===== config.mk =====
export PLATFORM = ihp-sg13g2
export DESIGN_NAME = vexec_ctrl_flat
export DESIGN_NICKNAME = d
export VERILOG_FILES = /design/src/rtl/vctrl_pkg.sv /design/src/rtl/vexec_ctrl_if.sv /design/src/rtl/vlane_pick.sv /design/src/rtl/vexec_ctrl.sv /design/src/flat_wrapper.sv
export SDC_FILE = /design/constraint.sdc
export NUM_CORES = 1
export LEC_CHECK = 0
export ABC_CLOCK_PERIOD_IN_PS = 4500
export BUFFER_PORTS_ARGS = -buffer_cell sg13g2_buf_4
export CAP_MARGIN = 25
export CORE_MARGIN = 25
export CORE_UTILIZATION = 46
export DETAILED_ROUTE_END_ITERATION = 12
export PLACE_DENSITY_LB_ADDON = 0.05
export SETUP_SLACK_MARGIN = 0.02
export SYNTH_ARGS = -nofsm -noshare
export SYNTH_HDL_FRONTEND = slang
export SYNTH_HIERARCHICAL = 1
export SYNTH_SLANG_ARGS = --single-unit

===== constraint.sdc =====
create_clock -name clk -period 4.5 [get_ports clk]
set_input_delay 0 -clock clk [delete_from_list [all_inputs] [get_ports clk]]
set_output_delay 0 -clock clk [all_outputs]
set_load 0.05 [all_outputs]

===== src/rtl/vctrl_pkg.sv =====
// Shared types and encodings for the vector execution controller: FSM states,
// opcode / funct3 constants and operand-mux select encodings.
package vctrl_pkg;

  localparam int LANES  = 4;
  localparam int LANE_W = 2;

  localparam logic [6:0] OP_V  = 7'b1010111;
  localparam logic [6:0] OP_VL = 7'b0000111;
  localparam logic [6:0] OP_VS = 7'b0100111;

  localparam logic [2:0] OPIVV  = 3'b000;
  localparam logic [2:0] OPIVX  = 3'b100;
  localparam logic [2:0] OPIVI  = 3'b011;
  localparam logic [2:0] F3_MEM = 3'b110;

  localparam logic [1:0] OPD1_VS2 = 2'd0;
  localparam logic [1:0] OPD1_VS1 = 2'd1;
  localparam logic [1:0] OPD1_RS1 = 2'd2;

  localparam logic [2:0] OPD2_VS1    = 3'd0;
  localparam logic [2:0] OPD2_VS2    = 3'd1;
  localparam logic [2:0] OPD2_RS1    = 3'd2;
  localparam logic [2:0] OPD2_IMM    = 3'd3;
  localparam logic [2:0] OPD2_OFFSET = 3'd4;

  typedef enum logic [2:0] {
    IDLE,
    EXEC,
    MREQ,
    MWAIT,
    LDWB
  } state_t;

  function automatic logic is_mem_op(input logic [6:0] op, input logic [2:0] f3);
    return ((op == OP_VL) || (op == OP_VS)) && (f3 == F3_MEM);
  endfunction

endpackage


===== src/rtl/vexec_ctrl_if.sv =====
// Element-wide memory request/response channel between the vector controller
// (master) and the data memory (slave).
interface vexec_ctrl_if;
  logic        mem_req;
  logic        mem_we;
  logic [31:0] mem_addr;
  logic [31:0] mem_wdata;
  logic        mem_gnt;
  logic        mem_rvalid;
  logic [31:0] mem_rdata;

  modport master (
    output mem_req, mem_we, mem_addr, mem_wdata,
    input  mem_gnt, mem_rvalid, mem_rdata
  );

  modport slave (
    input  mem_req, mem_we, mem_addr, mem_wdata,
    output mem_gnt, mem_rvalid, mem_rdata
  );
endinterface


===== src/rtl/vlane_pick.sv =====
// Combinational active-lane finder: returns the lowest set mask bit strictly
// above cur (or from lane 0 when from_start is set), plus a none flag.
module vlane_pick
  import vctrl_pkg::*;
(
  input  logic [LANES-1:0]  mask,
  input  logic [LANE_W-1:0] cur,
  input  logic              from_start,
  output logic [LANE_W-1:0] next_lane,
  output logic              none
);

  logic [LANES-1:0] cand;

  for (genvar gi = 0; gi < LANES; gi++) begin : g_cand
    assign cand[gi] = mask[gi] & (from_start | (LANE_W'(gi) > cur));
  end

  // Descending scan so the lowest candidate wins.
  always_comb begin
    next_lane = '0;
    for (int i = LANES - 1; i >= 0; i--) begin
      if (cand[i]) next_lane = LANE_W'(i);
    end
  end

  assign none = ~|cand;

endmodule


===== src/rtl/vexec_ctrl.sv =====
// Sequencing controller for the 4-lane vector datapath: ALU issue plus lane-by-lane
// load/store walking. Optional memory watchdog enabled by VCTRL_TIMEOUT_EN.
module vexec_ctrl
  import vctrl_pkg::*;
#(
  parameter int VLEN = 128,
  parameter int ELEN = 32
`ifdef VCTRL_TIMEOUT_EN
  , parameter int TIMEOUT_CYCLES = 255
`endif
) (
  input  logic             clk,
  input  logic             rst,
  input  logic             inst_valid,
  output logic             inst_ready,
  input  logic [31:0]      inst_in,
  output logic [31:0]      inst,
  input  logic [LANES-1:0] vm,
  input  logic [VLEN-1:0]  valu_out,
  input  logic [VLEN-1:0]  vs3,
  output logic [1:0]       Opd1Sel,
  output logic [2:0]       Opd2Sel,
  output logic             WBSel,
  output logic [LANES-1:0] VWEn,
  output logic [VLEN-1:0]  XDMEM,
  vexec_ctrl_if.master     mem,
  output logic             done,
  output logic             illegal
`ifdef VCTRL_TIMEOUT_EN
  , output logic           err
`endif
);

  state_t            state_reg, state_next;
  logic [31:0]       inst_reg, inst_next;
  logic [LANES-1:0]  lane_en_reg, lane_en_next;
  logic [LANE_W-1:0] lane_reg, lane_next;
  logic              first_reg, first_next;
  logic [VLEN-1:0]   xdmem_reg, xdmem_next;

`ifdef VCTRL_TIMEOUT_EN
  localparam int CNT_W = $clog2(TIMEOUT_CYCLES + 1);
  logic [CNT_W-1:0]  cnt_reg, cnt_next;
  logic              err_reg, err_next;
`endif

  logic [ELEN-1:0]   addr_lane  [LANES];
  logic [ELEN-1:0]   wdata_lane [LANES];

  for (genvar gi = 0; gi < LANES; gi++) begin : g_lane
    assign addr_lane[gi]  = valu_out[gi*ELEN +: ELEN];
    assign wdata_lane[gi] = vs3[gi*ELEN +: ELEN];
  end

  // The datapath mask is only valid once inst is on the datapath, so the first
  // cycle after accept uses vm directly while it is being captured.
  logic [LANES-1:0]  eff_mask;
  logic [LANE_W-1:0] first_lane, lane_cur, nxt_lane;
  logic              mask_none, nxt_none;

  assign eff_mask = first_reg ? vm : lane_en_reg;

  vlane_pick u_first_pick (
    .mask       (eff_mask),
    .cur        ('0),
    .from_start (1'b1),
    .next_lane  (first_lane),
    .none       (mask_none)
  );

  assign lane_cur = first_reg ? first_lane : lane_reg;

  vlane_pick u_next_pick (
    .mask       (eff_mask),
    .cur        (lane_cur),
    .from_start (1'b0),
    .next_lane  (nxt_lane),
    .none       (nxt_none)
  );

  logic [6:0] in_op, cur_op;
  logic [2:0] in_f3, cur_f3;
  logic       is_store;
  logic       req_c, we_c;

  assign in_op    = inst_in[6:0];
  assign in_f3    = inst_in[14:12];
  assign cur_op   = inst_reg[6:0];
  assign cur_f3   = inst_reg[14:12];
  assign is_store = (cur_op == OP_VS);

  always_comb begin
    state_next   = state_reg;
    inst_next    = inst_reg;
    lane_en_next = first_reg ? vm : lane_en_reg;
    lane_next    = lane_reg;
    first_next   = 1'b0;
    xdmem_next   = xdmem_reg;
    inst_ready   = 1'b0;
    Opd1Sel      = OPD1_VS2;
    Opd2Sel      = OPD2_VS1;
    WBSel        = 1'b0;
    VWEn         = '0;
    req_c        = 1'b0;
    we_c         = 1'b0;
    done         = 1'b0;
    illegal      = 1'b0;
`ifdef VCTRL_TIMEOUT_EN
    cnt_next     = '0;
    err_next     = err_reg;
`endif

    unique case (state_reg)
      IDLE: begin
        inst_ready = 1'b1;
        if (inst_valid) begin
          if (in_op == OP_V) begin
            inst_next  = inst_in;
            first_next = 1'b1;
            state_next = EXEC;
          end else if (is_mem_op(in_op, in_f3)) begin
            inst_next  = inst_in;
            first_next = 1'b1;
            state_next = MREQ;
          end else begin
            illegal = 1'b1;
          end
        end
      end

      EXEC: begin
        state_next = IDLE;
        if (cur_f3 == OPIVV || cur_f3 == OPIVX || cur_f3 == OPIVI) begin
          Opd2Sel = (cur_f3 == OPIVV) ? OPD2_VS1 :
                    (cur_f3 == OPIVX) ? OPD2_RS1 : OPD2_IMM;
          VWEn    = '1;
          done    = 1'b1;
        end else begin
          illegal = 1'b1;
        end
      end

      MREQ: begin
        Opd1Sel   = OPD1_RS1;
        Opd2Sel   = OPD2_OFFSET;
        lane_next = lane_cur;
        if (mask_none) begin
          if (is_store) begin
            done       = 1'b1;
            state_next = IDLE;
          end else begin
            state_next = LDWB;
          end
        end else begin
          req_c = 1'b1;
          we_c  = is_store;
          if (mem.mem_gnt) begin
            if (!is_store) begin
              state_next = MWAIT;
            end else if (nxt_none) begin
              done       = 1'b1;
              state_next = IDLE;
            end else begin
              lane_next = nxt_lane;
            end
          end
        end
      end

      MWAIT: begin
        Opd1Sel = OPD1_RS1;
        Opd2Sel = OPD2_OFFSET;
        if (mem.mem_rvalid) begin
          xdmem_next[lane_reg*ELEN +: ELEN] = mem.mem_rdata;
          if (nxt_none) begin
            state_next = LDWB;
          end else begin
            lane_next  = nxt_lane;
            state_next = MREQ;
          end
        end
      end

      LDWB: begin
        Opd1Sel    = OPD1_RS1;
        Opd2Sel    = OPD2_OFFSET;
        WBSel      = 1'b1;
        VWEn       = lane_en_reg;
        done       = 1'b1;
        state_next = IDLE;
      end

      default: state_next = IDLE;
    endcase

`ifdef VCTRL_TIMEOUT_EN
    if ((state_reg == MREQ && !mem.mem_gnt) || (state_reg == MWAIT && !mem.mem_rvalid))
      cnt_next = cnt_reg + 1'b1;
    // Watchdog overrides any handshake seen in the expiry cycle.
    if ((state_reg == MREQ || state_reg == MWAIT) && cnt_reg == CNT_W'(TIMEOUT_CYCLES)) begin
      req_c      = 1'b0;
      we_c       = 1'b0;
      done       = 1'b1;
      err_next   = 1'b1;
      cnt_next   = '0;
      lane_next  = lane_reg;
      xdmem_next = xdmem_reg;
      state_next = IDLE;
    end
`endif
  end

  always_ff @(posedge clk or posedge rst) begin
    if (rst) begin
      state_reg   <= IDLE;
      inst_reg    <= '0;
      lane_en_reg <= '0;
      lane_reg    <= '0;
      first_reg   <= 1'b0;
      xdmem_reg   <= '0;
`ifdef VCTRL_TIMEOUT_EN
      cnt_reg     <= '0;
      err_reg     <= 1'b0;
`endif
    end else begin
      state_reg   <= state_next;
      inst_reg    <= inst_next;
      lane_en_reg <= lane_en_next;
      lane_reg    <= lane_next;
      first_reg   <= first_next;
      xdmem_reg   <= xdmem_next;
`ifdef VCTRL_TIMEOUT_EN
      cnt_reg     <= cnt_next;
      err_reg     <= err_next;
`endif
    end
  end

  assign inst          = inst_reg;
  assign XDMEM         = xdmem_reg;
  assign mem.mem_req   = req_c;
  assign mem.mem_we    = we_c;
  assign mem.mem_addr  = req_c ? addr_lane[lane_cur] : '0;
  assign mem.mem_wdata = req_c ? wdata_lane[lane_cur] : '0;
`ifdef VCTRL_TIMEOUT_EN
  assign err           = err_reg;
`endif

endmodule

===== src/flat_wrapper.sv =====
// flat-port wrapper written by rule: the top's interface ports become plain ports
module vexec_ctrl_flat import vctrl_pkg::*;
#(
  parameter int VLEN = 128,
  parameter int ELEN = 32

)
  (clk, rst, inst_valid, inst_ready, inst_in, inst, vm, valu_out, vs3, Opd1Sel, Opd2Sel, WBSel, VWEn, XDMEM, done, illegal, mem_mem_req, mem_mem_we, mem_mem_addr, mem_mem_wdata, mem_mem_gnt, mem_mem_rvalid, mem_mem_rdata);
  vexec_ctrl_if mem_i ();
  input  logic clk;
  input  logic rst;
  input  logic inst_valid;
  output logic inst_ready;
  input  logic [31:0] inst_in;
  output logic [31:0] inst;
  input  logic [LANES-1:0] vm;
  input  logic [VLEN-1:0] valu_out;
  input  logic [VLEN-1:0] vs3;
  output logic [1:0] Opd1Sel;
  output logic [2:0] Opd2Sel;
  output logic WBSel;
  output logic [LANES-1:0] VWEn;
  output logic [VLEN-1:0] XDMEM;
  output logic done;
  output logic illegal;
  output wire logic [$bits(mem_i.mem_req)-1:0] mem_mem_req;
  output wire logic [$bits(mem_i.mem_we)-1:0] mem_mem_we;
  output wire logic [$bits(mem_i.mem_addr)-1:0] mem_mem_addr;
  output wire logic [$bits(mem_i.mem_wdata)-1:0] mem_mem_wdata;
  input wire logic [$bits(mem_i.mem_gnt)-1:0] mem_mem_gnt;
  input wire logic [$bits(mem_i.mem_rvalid)-1:0] mem_mem_rvalid;
  input wire logic [$bits(mem_i.mem_rdata)-1:0] mem_mem_rdata;
  assign mem_mem_req = mem_i.mem_req;
  assign mem_mem_we = mem_i.mem_we;
  assign mem_mem_addr = mem_i.mem_addr;
  assign mem_mem_wdata = mem_i.mem_wdata;
  assign mem_i.mem_gnt = mem_mem_gnt;
  assign mem_i.mem_rvalid = mem_mem_rvalid;
  assign mem_i.mem_rdata = mem_mem_rdata;
  vexec_ctrl #(.VLEN(VLEN), .ELEN(ELEN)) u_core (.clk(clk), .rst(rst), .inst_valid(inst_valid), .inst_ready(inst_ready), .inst_in(inst_in), .inst(inst), .vm(vm), .valu_out(valu_out), .vs3(vs3), .Opd1Sel(Opd1Sel), .Opd2Sel(Opd2Sel), .WBSel(WBSel), .VWEn(VWEn), .XDMEM(XDMEM), .mem(mem_i), .done(done), .illegal(illegal));
endmodule

==> summary.txt, run 1 <==
Setup path
  – CP max stage cell: buf_1
  – Critical path arrival: 3.04 ns
  – CP Buf/Inv Count: 5
  – Critical path class: register to output port
  – Worst-path maximum fanout: 8
  – Critical-path cell list: mux2_1, nor2b_1, o21ai_1, o21ai_1, nand2_1, o21ai_1, buf_1, buf_1, buf_1, buf_1, mux4_1, and2_1, buf_4
  – Startpoint Class: register
  – Critical path's top delay family: buffers and inverters
  – Crit path capture type: output port
  – Max incr delay on CP: about 0.41 ns
  – CP required: 4.50 ns
  – Worst path most repeated cell: buf_1

Cells and area
  – Fillers: 1269
  – Fraction of layout cells with a size suffix above 1: 45.9%
  – Area Growth Syn to Fin: 67.6%
  – Footprint of the multi-input gates: ~0.0071 mm^2
  – Fin cells: about 1400
  – Final-stage net count: 1690
  – # diodes: 0
  – Sequential Area: between 0.008 and 0.009 mm^2
  – Max FFs per register: roughly 130

Global route
  – Metal3 usage: between 20% and 30%
  – Global-route layer with the greatest usage: Metal2
  – Initial antenna violation count: 0
  – Grt Metal4 use: 0.688%
  – Congestion Overflow GR: 0
  – Largest net degree at the start of global routing: 17
  – First-pass GRT wire length: 83000 um
  – GR Metal2 Demand/Resource: between 30 and 40%
  – Vias in the first global route: 8978
  – Gr usage total: 14.0%

Clock tree
  – Later-pin clock latency in the skew report: 0.37 ns
  – CTS Buf Count: 49
  – Clock Sinks: 170
  – Post-CTS setup repair buffer count: 0
  – Cts hold-fix bufs: 69
  – CTS Root Cell: buf_8
  – CTS clk-pin slew, worst paths: 0.03 ns
  – Gates resized, CTS repair: 0
  – CTS tree: done
  – Clk buf depth: 3
  – H-tree depth: 5

Floorplan
  – Die area: 0.0563 mm^2
  – Die H: 237 um
  – Site row count: 49
  – Starting Density: 46.7%
  – CORE AREA: about 0.035 mm^2
  – IO Count: 568
  – Die W: 237 um
  – Tap cells: 0

Yosys
  – Yosys cell types: 36
  – Cell Area, Synth: 0.0161 mm^2
  – Syn avg cell area: 25.7 um^2
  – Yosys warnings: 6
  – Synth Register Bits: between 150 and 200
  – Mapped Cells: 627
  – Post-synthesis sequential area ratio: 51.6%
  – Ys flop type: dfrbpq_1

STA
  – RSZ-0062 raised after global routing: false
  – Slew margin rel.: 82.3%
  – Setup Total Neg Slack: 0 ns
  – Tmin final: 3.04 ns
  – Final Skew: roughly 0.0066 ns
  – Max-fanout violation count: 1
  – Tightest Pin Transition: between 0.4 and 0.5 ns
  – Fmax: 0.328 GHz
  – Max-slew violation count: 0
  – Endpoints failing hold: 0
  – Final setup viols: 0
  – Final Cycle Share: 67.7%

Power
  – Internal power: approximately 4.2 mW
  – Lkg Pwr: 787 nW
  – Combinational power share: 31.4%
  – Switching part of the total: 26.1%
  – Net Sw Power: 1.48 mW
  – Part of the power in registers: 41.0%
  – Clock group share of total power: 27.7%
  – Peak supply drop: around 2.3 mV
  – Power Density: 210 mW/mm^2

Route
  – Metal4 wire len: 1770 um
  – Metal3 wirelength from detailed routing: roughly 30000 um
  – DR vias: 7897
  – WL/cell: 44.3 um
  – Routed vias/inst: around 5.8
  – Routed length on Metal2: 28700 um
  – DR DRC count: 0
  – Final ANT Viol Nets: 0
  – DR pass1 iterations: 4
  – Final WL: 60600 um
  – DRT iter0 DRCs: 429

Run
  – Max_cap viols: 0

Placed design
  – Placer Congestion: ~0.7
  – Port Buffers: 566
  – Cells after DPL: 1241
  – Post-DP HPWL: between 50000 and 60000 um

Outcome
  – Run status: finished with violations
  – Violated checks: fanout limit

Worst hold path
  – Hold Crit Class: input port to register
## layout make-up
cell class                 count  share of cell area [%]
clock inverter                10                   0.201
clock buffer                  49                    5.56
tie                           16                   0.429
inverter                      11                   0.228
sequential                   170                    30.8
multi-input combinational    398                    26.1
timing repair buffer         715                    36.7
## stage by stage
| step | util [%] | cell area, um^2 | hold WS, ns | power (mW) | setup WS [ns] |
|---|---|---|---|---|---|
| after global routing | 78.2 | 27000 | 0.0477 | 5.83 | 1.25 |
| final | 78.2 | 27000 | 0.0575 | 5.67 | 1.46 |
| after global placement | 70.4 | 24400 | 0.195 | 4.04 | 1.93 |
| after floorplan | - | 16200 | 0.129 | 3.44 | 1.40 |
| after CTS | 78.2 | 27000 | 0.0455 | 5.67 | 1.45 |
| after detailed placement | 70.4 | 24400 | 0.197 | 4.05 | 1.85 |
## power groups by stage
stage                     Combinational (mW)  Clock, mW  Sequential (mW)
final                                   1.78       1.57             2.32
after global routing                    1.85       1.64             2.33
after CTS                               1.77       1.57             2.32
after detailed placement                1.72          0             2.34
after global placement                  1.70          0             2.33
after floorplan                        0.905          0             2.53
## layout by cell type (no fill, tap or decap), drive strengths merged
master	n
or4	1
nand2b	11
nor4	2
inv	21
and2	67
mux2	165
a21o	5
nor2	8
nand3	4
dlygate4sd3	69
nor2b	14
o21ai	17
mux4	64
tiehi	4
nor3	7
nand3b	3
a21oi	10
dfrbpq	170
and4	1
tielo	12
or2	6
nand4	3
nand2	9
buf	695
a22oi	1
## metal layers
metal / vias up / part of all wire [%]
Metal5: - / 0
Metal4: 0 / 2.9
Metal3: 124 / 50
Metal2: 3805 / 47
Metal1: 3968 / -
## synth_stat cells (all sizes together), types with 8 or more instances
cell type | number | area share (%)
dfrbpq | 170 | 52
mux2 | 165 | 19
and2 | 67 | 3.8
mux4 | 64 | 15
buf | 46 | 4.2
o21ai | 17 | 0.96
nor2b | 14 | 0.83
inv | 11 | 0.38
nand2b | 11 | 0.65
a21oi | 10 | 0.60
nand2 | 9 | 0.43
nor2 | 8 | 0.38
## cells by family (layout without fill, tap and decap cells)
group / after synthesis / after routing / share of synthesized area [%]
AND/OR/NAND/NOR: 136 / 136 / 8.07
other: 2 / 16 / 0.0899
multiplexers: 229 / 229 / 33.7
buffers and inverters: 57 / 785 / 4.58
AO/OA/AOI/OAI: 33 / 33 / 2.01
flip-flops: 170 / 170 / 51.6
## worst min-delay path, cell delays in order
cell and delay (ns):
buf_4 0.06, nand4_1 0.08, or4_1 0.11, and2_1 0.08, o21ai_1 0.05
## final timing paths
check	startpoint	end	slack (ns)	cells past startpoint
worst max-delay path	u_core/first_reg	mem_mem_addr[26]	1.46	13
worst min-delay path	inst_in[2]	u_core/state_reg[0]	0.06	5
worst max register to register	u_core/first_reg	u_core/state_reg[0]	1.90	14
worst min register to register	u_core/inst[3]	u_core/inst[3]	0.29	1
max in group asynchronous	rst	u_core/XDMEM[58]	3.10	7
min in group asynchronous	rst	u_core/XDMEM[67]	0.37	3
Note: power is estimated with default switching activity, not from simulation.
==> run 2, diff against run 1 <==
ABC_AREA = 1   (was not set)
ABC_CLOCK_PERIOD_IN_PS = 2500   (was 4500)
CORE_UTILIZATION = 44   (was 46)
clock period = 2.5 ns   (was 4.5 ns; I/O delays follow)
==> summary.txt, run 2 <==
Clock tree
  – CTS clk-pin slew, worst paths: 0.03 ns (about the same)
  – CTS tree: done (unchanged)
  – CTS Root Cell: buf_8 (unchanged)
  – Clk buf depth: 3 (unchanged)
  – H-tree depth: 5 (unchanged)
  – CTS Buf Count: 49 (unchanged)
  – Clock Sinks: 170 (unchanged)
  – Later-pin clock latency in the skew report: 0.38 ns (was 0.37 ns)

Placed design
  – Placer Congestion: 0.732 (was 0.716)
  – Port Buffers: 566 (unchanged)
  – Cells after DPL: 1878 (was 1241)
  – Post-DP HPWL: 58500 um (was 50300 um)

STA
  – Final Skew: 0.0182 ns (was 0.00662 ns)
  – Tightest Pin Transition: 0.446 ns (was 0.445 ns)
  – Endpoints failing hold: 0 (unchanged)
  – Slew margin rel.: 82.2% (was 82.3%)
  – Tmin final: about 2.4 ns
  – Final setup viols: 0 (unchanged)
  – Fmax: 0.423 GHz
  – Max-slew violation count: 0 (unchanged)
  – Final Cycle Share: between 90% and 100%
  – Max-fanout violation count: 1 (unchanged)
  – WHS: 0.0363 ns (was 0.0575 ns)

Global route
  – Gr usage total: 13.9% (was 14.0%)
  – Largest net degree at the start of global routing: 17 (unchanged)
  – Vias in the first global route: 11800 (was 8978)
  – Initial antenna violation count: 0 (unchanged)
  – First-pass GRT wire length: 98200 um (was 83000 um)
  – Congestion Overflow GR: 0 (unchanged)

Yosys
  – Area leader, netlist: dfrbpq_1 (unchanged)
  – Top cells by count, synth: 260 x nand2b_1, 170 x dfrbpq_1, 170 x o21ai_1 (was 170 x dfrbpq_1, 165 x mux2_1, 66 x and2_1)
  – Post-synthesis sequential area ratio: 45.6% (was 51.6%)
  – Most common cell in the netlist: nand2b_1 (was dfrbpq_1)
  – Ranking of synthesized cells by area: dfrbpq_1 46%, nand2b_1 13%, o21ai_1 8.4%, nand3_1 7.3%, nand2_1 6.6% (was dfrbpq_1 52%, mux2_1 19%, mux4_1 15%, and2_1 3.7%, buf_8 2.6%)
  – Cell Area, Synth: 0.0183 mm^2 (was 0.0161 mm^2)
  – Yosys warnings: 6 (unchanged)
  – Yosys cell types: 26 (was 36)
  – Ys flop type: dfrbpq_1 (unchanged)
  – Top cell type's share of synthesized area: 45.6% (was 51.6%)
  – Syn avg cell area: 14.8 um^2 (was 25.7 um^2)
  – Mapped Cells: 1238 (was 627)
  – Synth Register Bits: 170 (unchanged)

Route
  – WL/cell: 34.8 um (was 44.3 um)
  – DR pass1 iterations: 4 (unchanged)
  – Routed length on Metal2: 36000 um (was 28700 um)
  – DR vias: 11500 (was 7897)
  – Metal4 wire len: 2420 um (was 1770 um)
  – Final WL: 69900 um (was 60600 um)
  – DR DRC count: 0 (unchanged)
  – Highest metal used: Metal5 (was Metal4)
  – DRT iter0 DRCs: 633 (was 429)
  – Metal3 wirelength from detailed routing: 31400 um (was 30100 um)
  – Final ANT Viol Nets: 0 (unchanged)
  – Routed vias/inst: 5.70 (was 5.77)

Setup path
  – Crit path capture type: output port (unchanged)
  – Critical path class: register to output port (unchanged)
  – Startpoint Class: register (unchanged)
  – R2R setup slack: 0.51 ns (was 1.90 ns)
  – Worst reg2reg path startpoint: u_core/first_reg (unchanged)
  – CP required: 2.50 ns (was 4.50 ns)
  – Critical path arrival: 2.36 ns (was 3.04 ns)
  – Worst-path maximum fanout: 8 (unchanged)
  – R2r endpoint: u_core/lane_reg[1] (was u_core/state_reg[0])
  – Worst Reg-to-Reg Cells: 19 (was 14)

Cells and area
  – Final-stage net count: 2332 (was 1690)
  – Area Growth Syn to Fin: 57.9% (was 67.6%)
  – # diodes: 0 (unchanged)
  – Commonest cells after routing, fill and taps aside: 569 x buf_4, 260 x nand2b_1, 170 x dfrbpq_1, 170 x o21ai_1, 167 x nand2_1 (was 566 x buf_4, 170 x dfrbpq_1, 165 x mux2_1)
  – Fraction of layout cells with a size suffix above 1: 34.3% (was 45.9%)
  – Commonest non-fill, non-tap cell in the layout: buf_4 (unchanged)
  – Fin cells: 2011 (was 1369)
  – Max FFs per register: 128 (unchanged)

Worst hold path
  – WHS Path Cells: 7 (was 5)
  – HP Start: inst_in[4] (was inst_in[2])
  – Worst Hold End: u_core/state_reg[0] (unchanged)
  – Hold Crit Class: input port to register (unchanged)

Floorplan
  – IO Count: 568 (unchanged)
  – Site row count: 53 (was 49)
  – Die W: 254 um (was 237 um)
  – Die area: 0.0644 mm^2 (was 0.0563 mm^2)
  – Tap cells: 0 (unchanged)
  – CORE AREA: 0.0407 mm^2 (was 0.0346 mm^2)
  – Starting Density: 44.9% (was 46.7%)
  – Die H: 254 um (was 237 um)

Power
  – Total power: 14.4 mW (was 5.67 mW)
  – Peak supply drop: 8.96 mV (was 2.31 mV)
  – Lkg Pwr: 1030 nW (was 787 nW)
  – Power Density: 498 mW/mm^2 (was 210 mW/mm^2)

Run
  – Max_cap viols: 0 (unchanged)

Outcome
  – Run status: finished with violations (unchanged)
  – Violated checks: fanout limit (unchanged)
## run 2: worst max-delay path by stage
stage,startpoint,endpoint,slack (ns)
3_3_place_gp,u_core/first_reg,mem_mem_wdata[24],0.51
3_5_place_dp,u_core/first_reg,mem_mem_wdata[21],0.42
4_1_cts,u_core/first_reg,mem_mem_wdata[12],0.05
6_report,u_core/first_reg,mem_mem_wdata[22],0.14
2_1_floorplan,u_core/first_reg,u_core/lane_reg[0],0.66
5_1_grt,u_core/first_reg,mem_mem_wdata[22],-0.03
## run 2: metrics by stage
step	setup slack, ns	util (%)	TNS, ns	area, um^2
final	0.136	70.9	0	28800
after global routing	-0.0327	70.9	-0.160	28800
after floorplan	0.661	-	0	18300
after CTS	0.0502	70.7	0	28800
after detailed placement	0.417	64.1	0	26100
after global placement	0.508	64.1	0	26100
## run 2: report_power, final
part           switching [mW]  total (mW)  internal (mW)
logic                    4.13        6.45           2.32
registers               0.317        5.09           4.77
clock network           0.919        2.83           1.91
## run 2: per-layer routing
metal   vias up  global-route usage [%]
Metal5        -                  0.0267
Metal3      290                    22.5
Metal4        2                   0.515
Metal2     5493                    33.9
Metal1     5678                       -
## run 2: critical path, stage by stage, from the launching register on
cell and delay (ns):
dfrbpq_1 0.22, buf_2 0.14, nand2_1 0.09, o21ai_1 0.10, nand3_1 0.16, a21oi_1 0.10
nand2_1 0.06, o21ai_1 0.12, buf_4 0.20, buf_1 0.12, buf_1 0.18, buf_2 0.17
nand2b_1 0.08, nand3_1 0.06, a21oi_1 0.08, buf_4 0.12
## run 2: kinds of logic (layout without fill, tap and decap cells)
group                  Yosys count  in the layout  synth area share, %
and+or+nand+nor                643            643                 30.6
AOI/OAI and AO/OA              240            240                 11.9
buffers and inverters          183            949                 11.8
DFF                            170            170                 45.6
other                            2              9               0.0794
## run 2: what timing repair did
item                                    4_1_cts  5_1_grt
endpoints found under the setup margin       13       49
gates resized for setup                       3       19
pin swaps                                     0        2
setup buffers                                 0        6
hold buffers                                 68        0
endpoints found under the hold margin       169        0
## run 2: cell type report
cell class	count	area, um^2
timing repair buffer	796	10600
clock buffer	49	1500
multi-input combinational	883	7770
fill	1905	11800
tie	9	65.3
sequential	170	8330
inverter	94	552
clock inverter	10	54.4
==> run 3, diff against run 2 <==
CORE_MARGIN = not set   (was 25)
PLACE_DENSITY_LB_ADDON = 0.12   (was 0.05)
==> summary.txt, run 3 (synthesis results as in run 2) <==
Outcome
  – Run status: finished with violations (unchanged)
  – Violated checks: fanout limit (unchanged)

Cells and area
  – # diodes: 0 (unchanged)
  – Area Growth Syn to Fin: 57.9% (about the same)
  – Commonest non-fill, non-tap cell in the layout: buf_4 (unchanged)
  – Max FFs per register: 128 (unchanged)
  – Fraction of layout cells with a size suffix above 1: 34.1% (was 34.3%)
  – Fillers: 1903 (was 1905)
  – Final-stage net count: 2334 (was 2332)
  – Commonest cells after routing, fill and taps aside: 566 x buf_4, 260 x nand2b_1, 170 x dfrbpq_1, 170 x o21ai_1, 167 x nand2_1 (was 569 x buf_4, 260 x nand2b_1, 170 x dfrbpq_1, 170 x o21ai_1, 167 x nand2_1)

Run
  – Max_cap viols: 0 (unchanged)

Clock tree
  – Later-pin clock latency in the skew report: 0.38 ns (about the same)
  – H-tree depth: 5 (unchanged)
  – CTS tree: done (unchanged)
  – CTS Root Cell: buf_8 (unchanged)
  – Clock Sinks: 170 (unchanged)
  – Clk buf depth: 3 (unchanged)
  – CTS clk-pin slew, worst paths: 0.03 ns (about the same)
  – CTS Buf Count: 49 (unchanged)

STA
  – RSZ-0062 raised after global routing: true
  – Final Skew: 0.0186 ns (was 0.0182 ns)
  – Setup Total Neg Slack: 0 ns (unchanged)
  – Final setup viols: 0 (unchanged)
  – Max-slew violation count: 0 (unchanged)
  – Max-fanout violation count: 1 (unchanged)
  – Fmax: 0.434 GHz (was 0.423 GHz)
  – Tightest Pin Transition: 0.517 ns (was 0.446 ns)
  – Endpoints failing hold: 0 (unchanged)
  – Setup ws final: 0.195 ns (was 0.136 ns)
  – Tmin final: 2.30 ns (was 2.36 ns)
  – Final Cycle Share: 92.2% (was 94.6%)
  – Slew margin rel.: 79.4% (was 82.2%)

Floorplan
  – Tap cells: 0 (unchanged)
  – Starting Density: 44.9% (unchanged)
  – IO Count: 568 (unchanged)
  – Die W: 239 um (was 254 um)
  – Die area: 0.0570 mm^2 (was 0.0644 mm^2)
  – Site row count: 53 (unchanged)
  – Die H: 239 um (was 254 um)
  – CORE AREA: 0.0407 mm^2 (unchanged)

Global route
  – Vias in the first global route: 11800 (about the same)
  – Congestion Overflow GR: 0 (unchanged)
  – Largest net degree at the start of global routing: 17 (unchanged)
  – First-pass GRT wire length: 96000 um (was 98200 um)
  – Gr usage total: 15.1% (was 13.9%)
  – Initial antenna violation count: 0 (unchanged)

Placed design
  – Pre-CTS WS: 0.394 ns (was 0.417 ns)
  – Port Buffers: 566 (unchanged)
  – Placer Congestion: 0.725 (was 0.732)
  – Post-DP HPWL: 54700 um (was 58500 um)

Setup path
  – CP required: 2.50 ns (about the same)
  – Worst-path maximum fanout: 8 (unchanged)
  – Startpoint Class: register (unchanged)
  – Crit path capture type: output port (unchanged)
  – Critical path arrival: 2.30 ns (was 2.36 ns)
  – Critical path class: register to output port (unchanged)

Power
  – Lkg Pwr: 1030 nW (about the same)
  – Power Density: 498 mW/mm^2 (about the same)
  – Peak supply drop: 11.0 mV (was 8.96 mV)

Route
  – DR vias: 11600 (was 11500)
  – Routed length on Metal2: 33400 um (was 36000 um)
  – DRT iter0 DRCs: 815 (was 633)
  – Final WL: 66600 um (was 69900 um)
  – DR DRC count: 0 (unchanged)
  – Final ANT Viol Nets: 0 (unchanged)
  – DR pass1 iterations: 5 (was 4)
  – Routed vias/inst: 5.74 (was 5.70)
  – Metal3 wirelength from detailed routing: 28800 um (was 31400 um)
  – Metal4 wire len: 3860 um (was 2420 um)
  – WL/cell: 33.1 um (was 34.8 um)

Worst hold path
  – Hold Crit Class: input port to register (unchanged)
## run 3: changes by cell type in the layout (fill, tap and decap cells not counted)
| cell | delta |
|---|---|
| nor2_2 | +1 |
| buf_1 | +4 |
| dlygate4sd3_1 | +2 |
| buf_4 | -3 |
| nor2_1 | -1 |
| buf_2 | -1 |
## run 3: power by group
group	switching, mW	internal [mW]
Sequential	0.338	4.77
Combinational	4.11	2.31
Clock	0.916	1.91
## run 3: worst paths after layout
path                                   start                  end  slack, ns  cells after the start
hold / removal                    inst_in[4]  u_core/state_reg[2]       0.14                      8
setup reg to reg            u_core/first_reg  u_core/state_reg[0]       0.24                     18
setup / recovery            u_core/first_reg     mem_mem_addr[12]       0.20                     14
min in group asynchronous                rst      u_core/inst[14]       0.29                      3
max in group asynchronous                rst      u_core/inst[27]       1.39                      6
hold reg to reg            u_core/XDMEM[101]    u_core/XDMEM[101]       0.29                      2
## run 3: metrics by stage
stage          hold slack (ns)  cell area [um^2]  instances  utilization, %  power [mW]
5_1_grt                  0.147             28900       2013            70.9        14.9
4_1_cts                 0.0877             28800       2009            70.8        14.3
3_3_place_gp             0.173             26100       1878            64.1        11.3
2_1_floorplan           0.0994             18300       1245               -        8.88
6_report                 0.141             28900       2013            70.9        14.4
3_5_place_dp             0.174             26100       1880            64.1        11.4
## run 3: critical path, cell delays in order, from the launching register on
cell	delay (ns)
dfrbpq_1	0.22
buf_2	0.14
nand2_1	0.06
o21ai_1	0.09
nand3_1	0.15
nand2_1	0.07
nor2b_1	0.04
nand2_1	0.04
nor2b_1	0.19
buf_1	0.21
buf_1	0.19
buf_1	0.16
nand3_1	0.12
a21oi_1	0.11
buf_4	0.15
## run 3: final cells by class
cell class	count	area, um^2	share of cell area (%)
Timing Repair Buffer	798	10600	36.7
Sequential cell	170	8330	28.9
Multi-Input combinational cell	883	7770	26.9
Clock buffer	49	1500	5.21
Inverter	94	552	1.91
Tie cell	9	65.3	0.226
Clock inverter	10	54.4	0.189
## run 3: timing repair
action | 4_1_cts | 5_1_grt
hold endpoints to repair | 168 | 0
gates resized for setup | 2 | 21
hold buffers | 70 | 0
setup buffers | 0 | 4
pin swaps | 1 | 1
endpoints found under the setup margin | 12 | 57
## run 3: layer usage
| layer | GRT usage [%] | up-vias | part of all wire (%) |
|---|---|---|---|
| Metal5 | 0.416 | - | 0.76 |
| Metal4 | 1.04 | 14 | 5.8 |
| Metal3 | 23.2 | 386 | 43 |
| Metal2 | 37.2 | 5478 | 50 |
| Metal1 | - | 5677 | - |
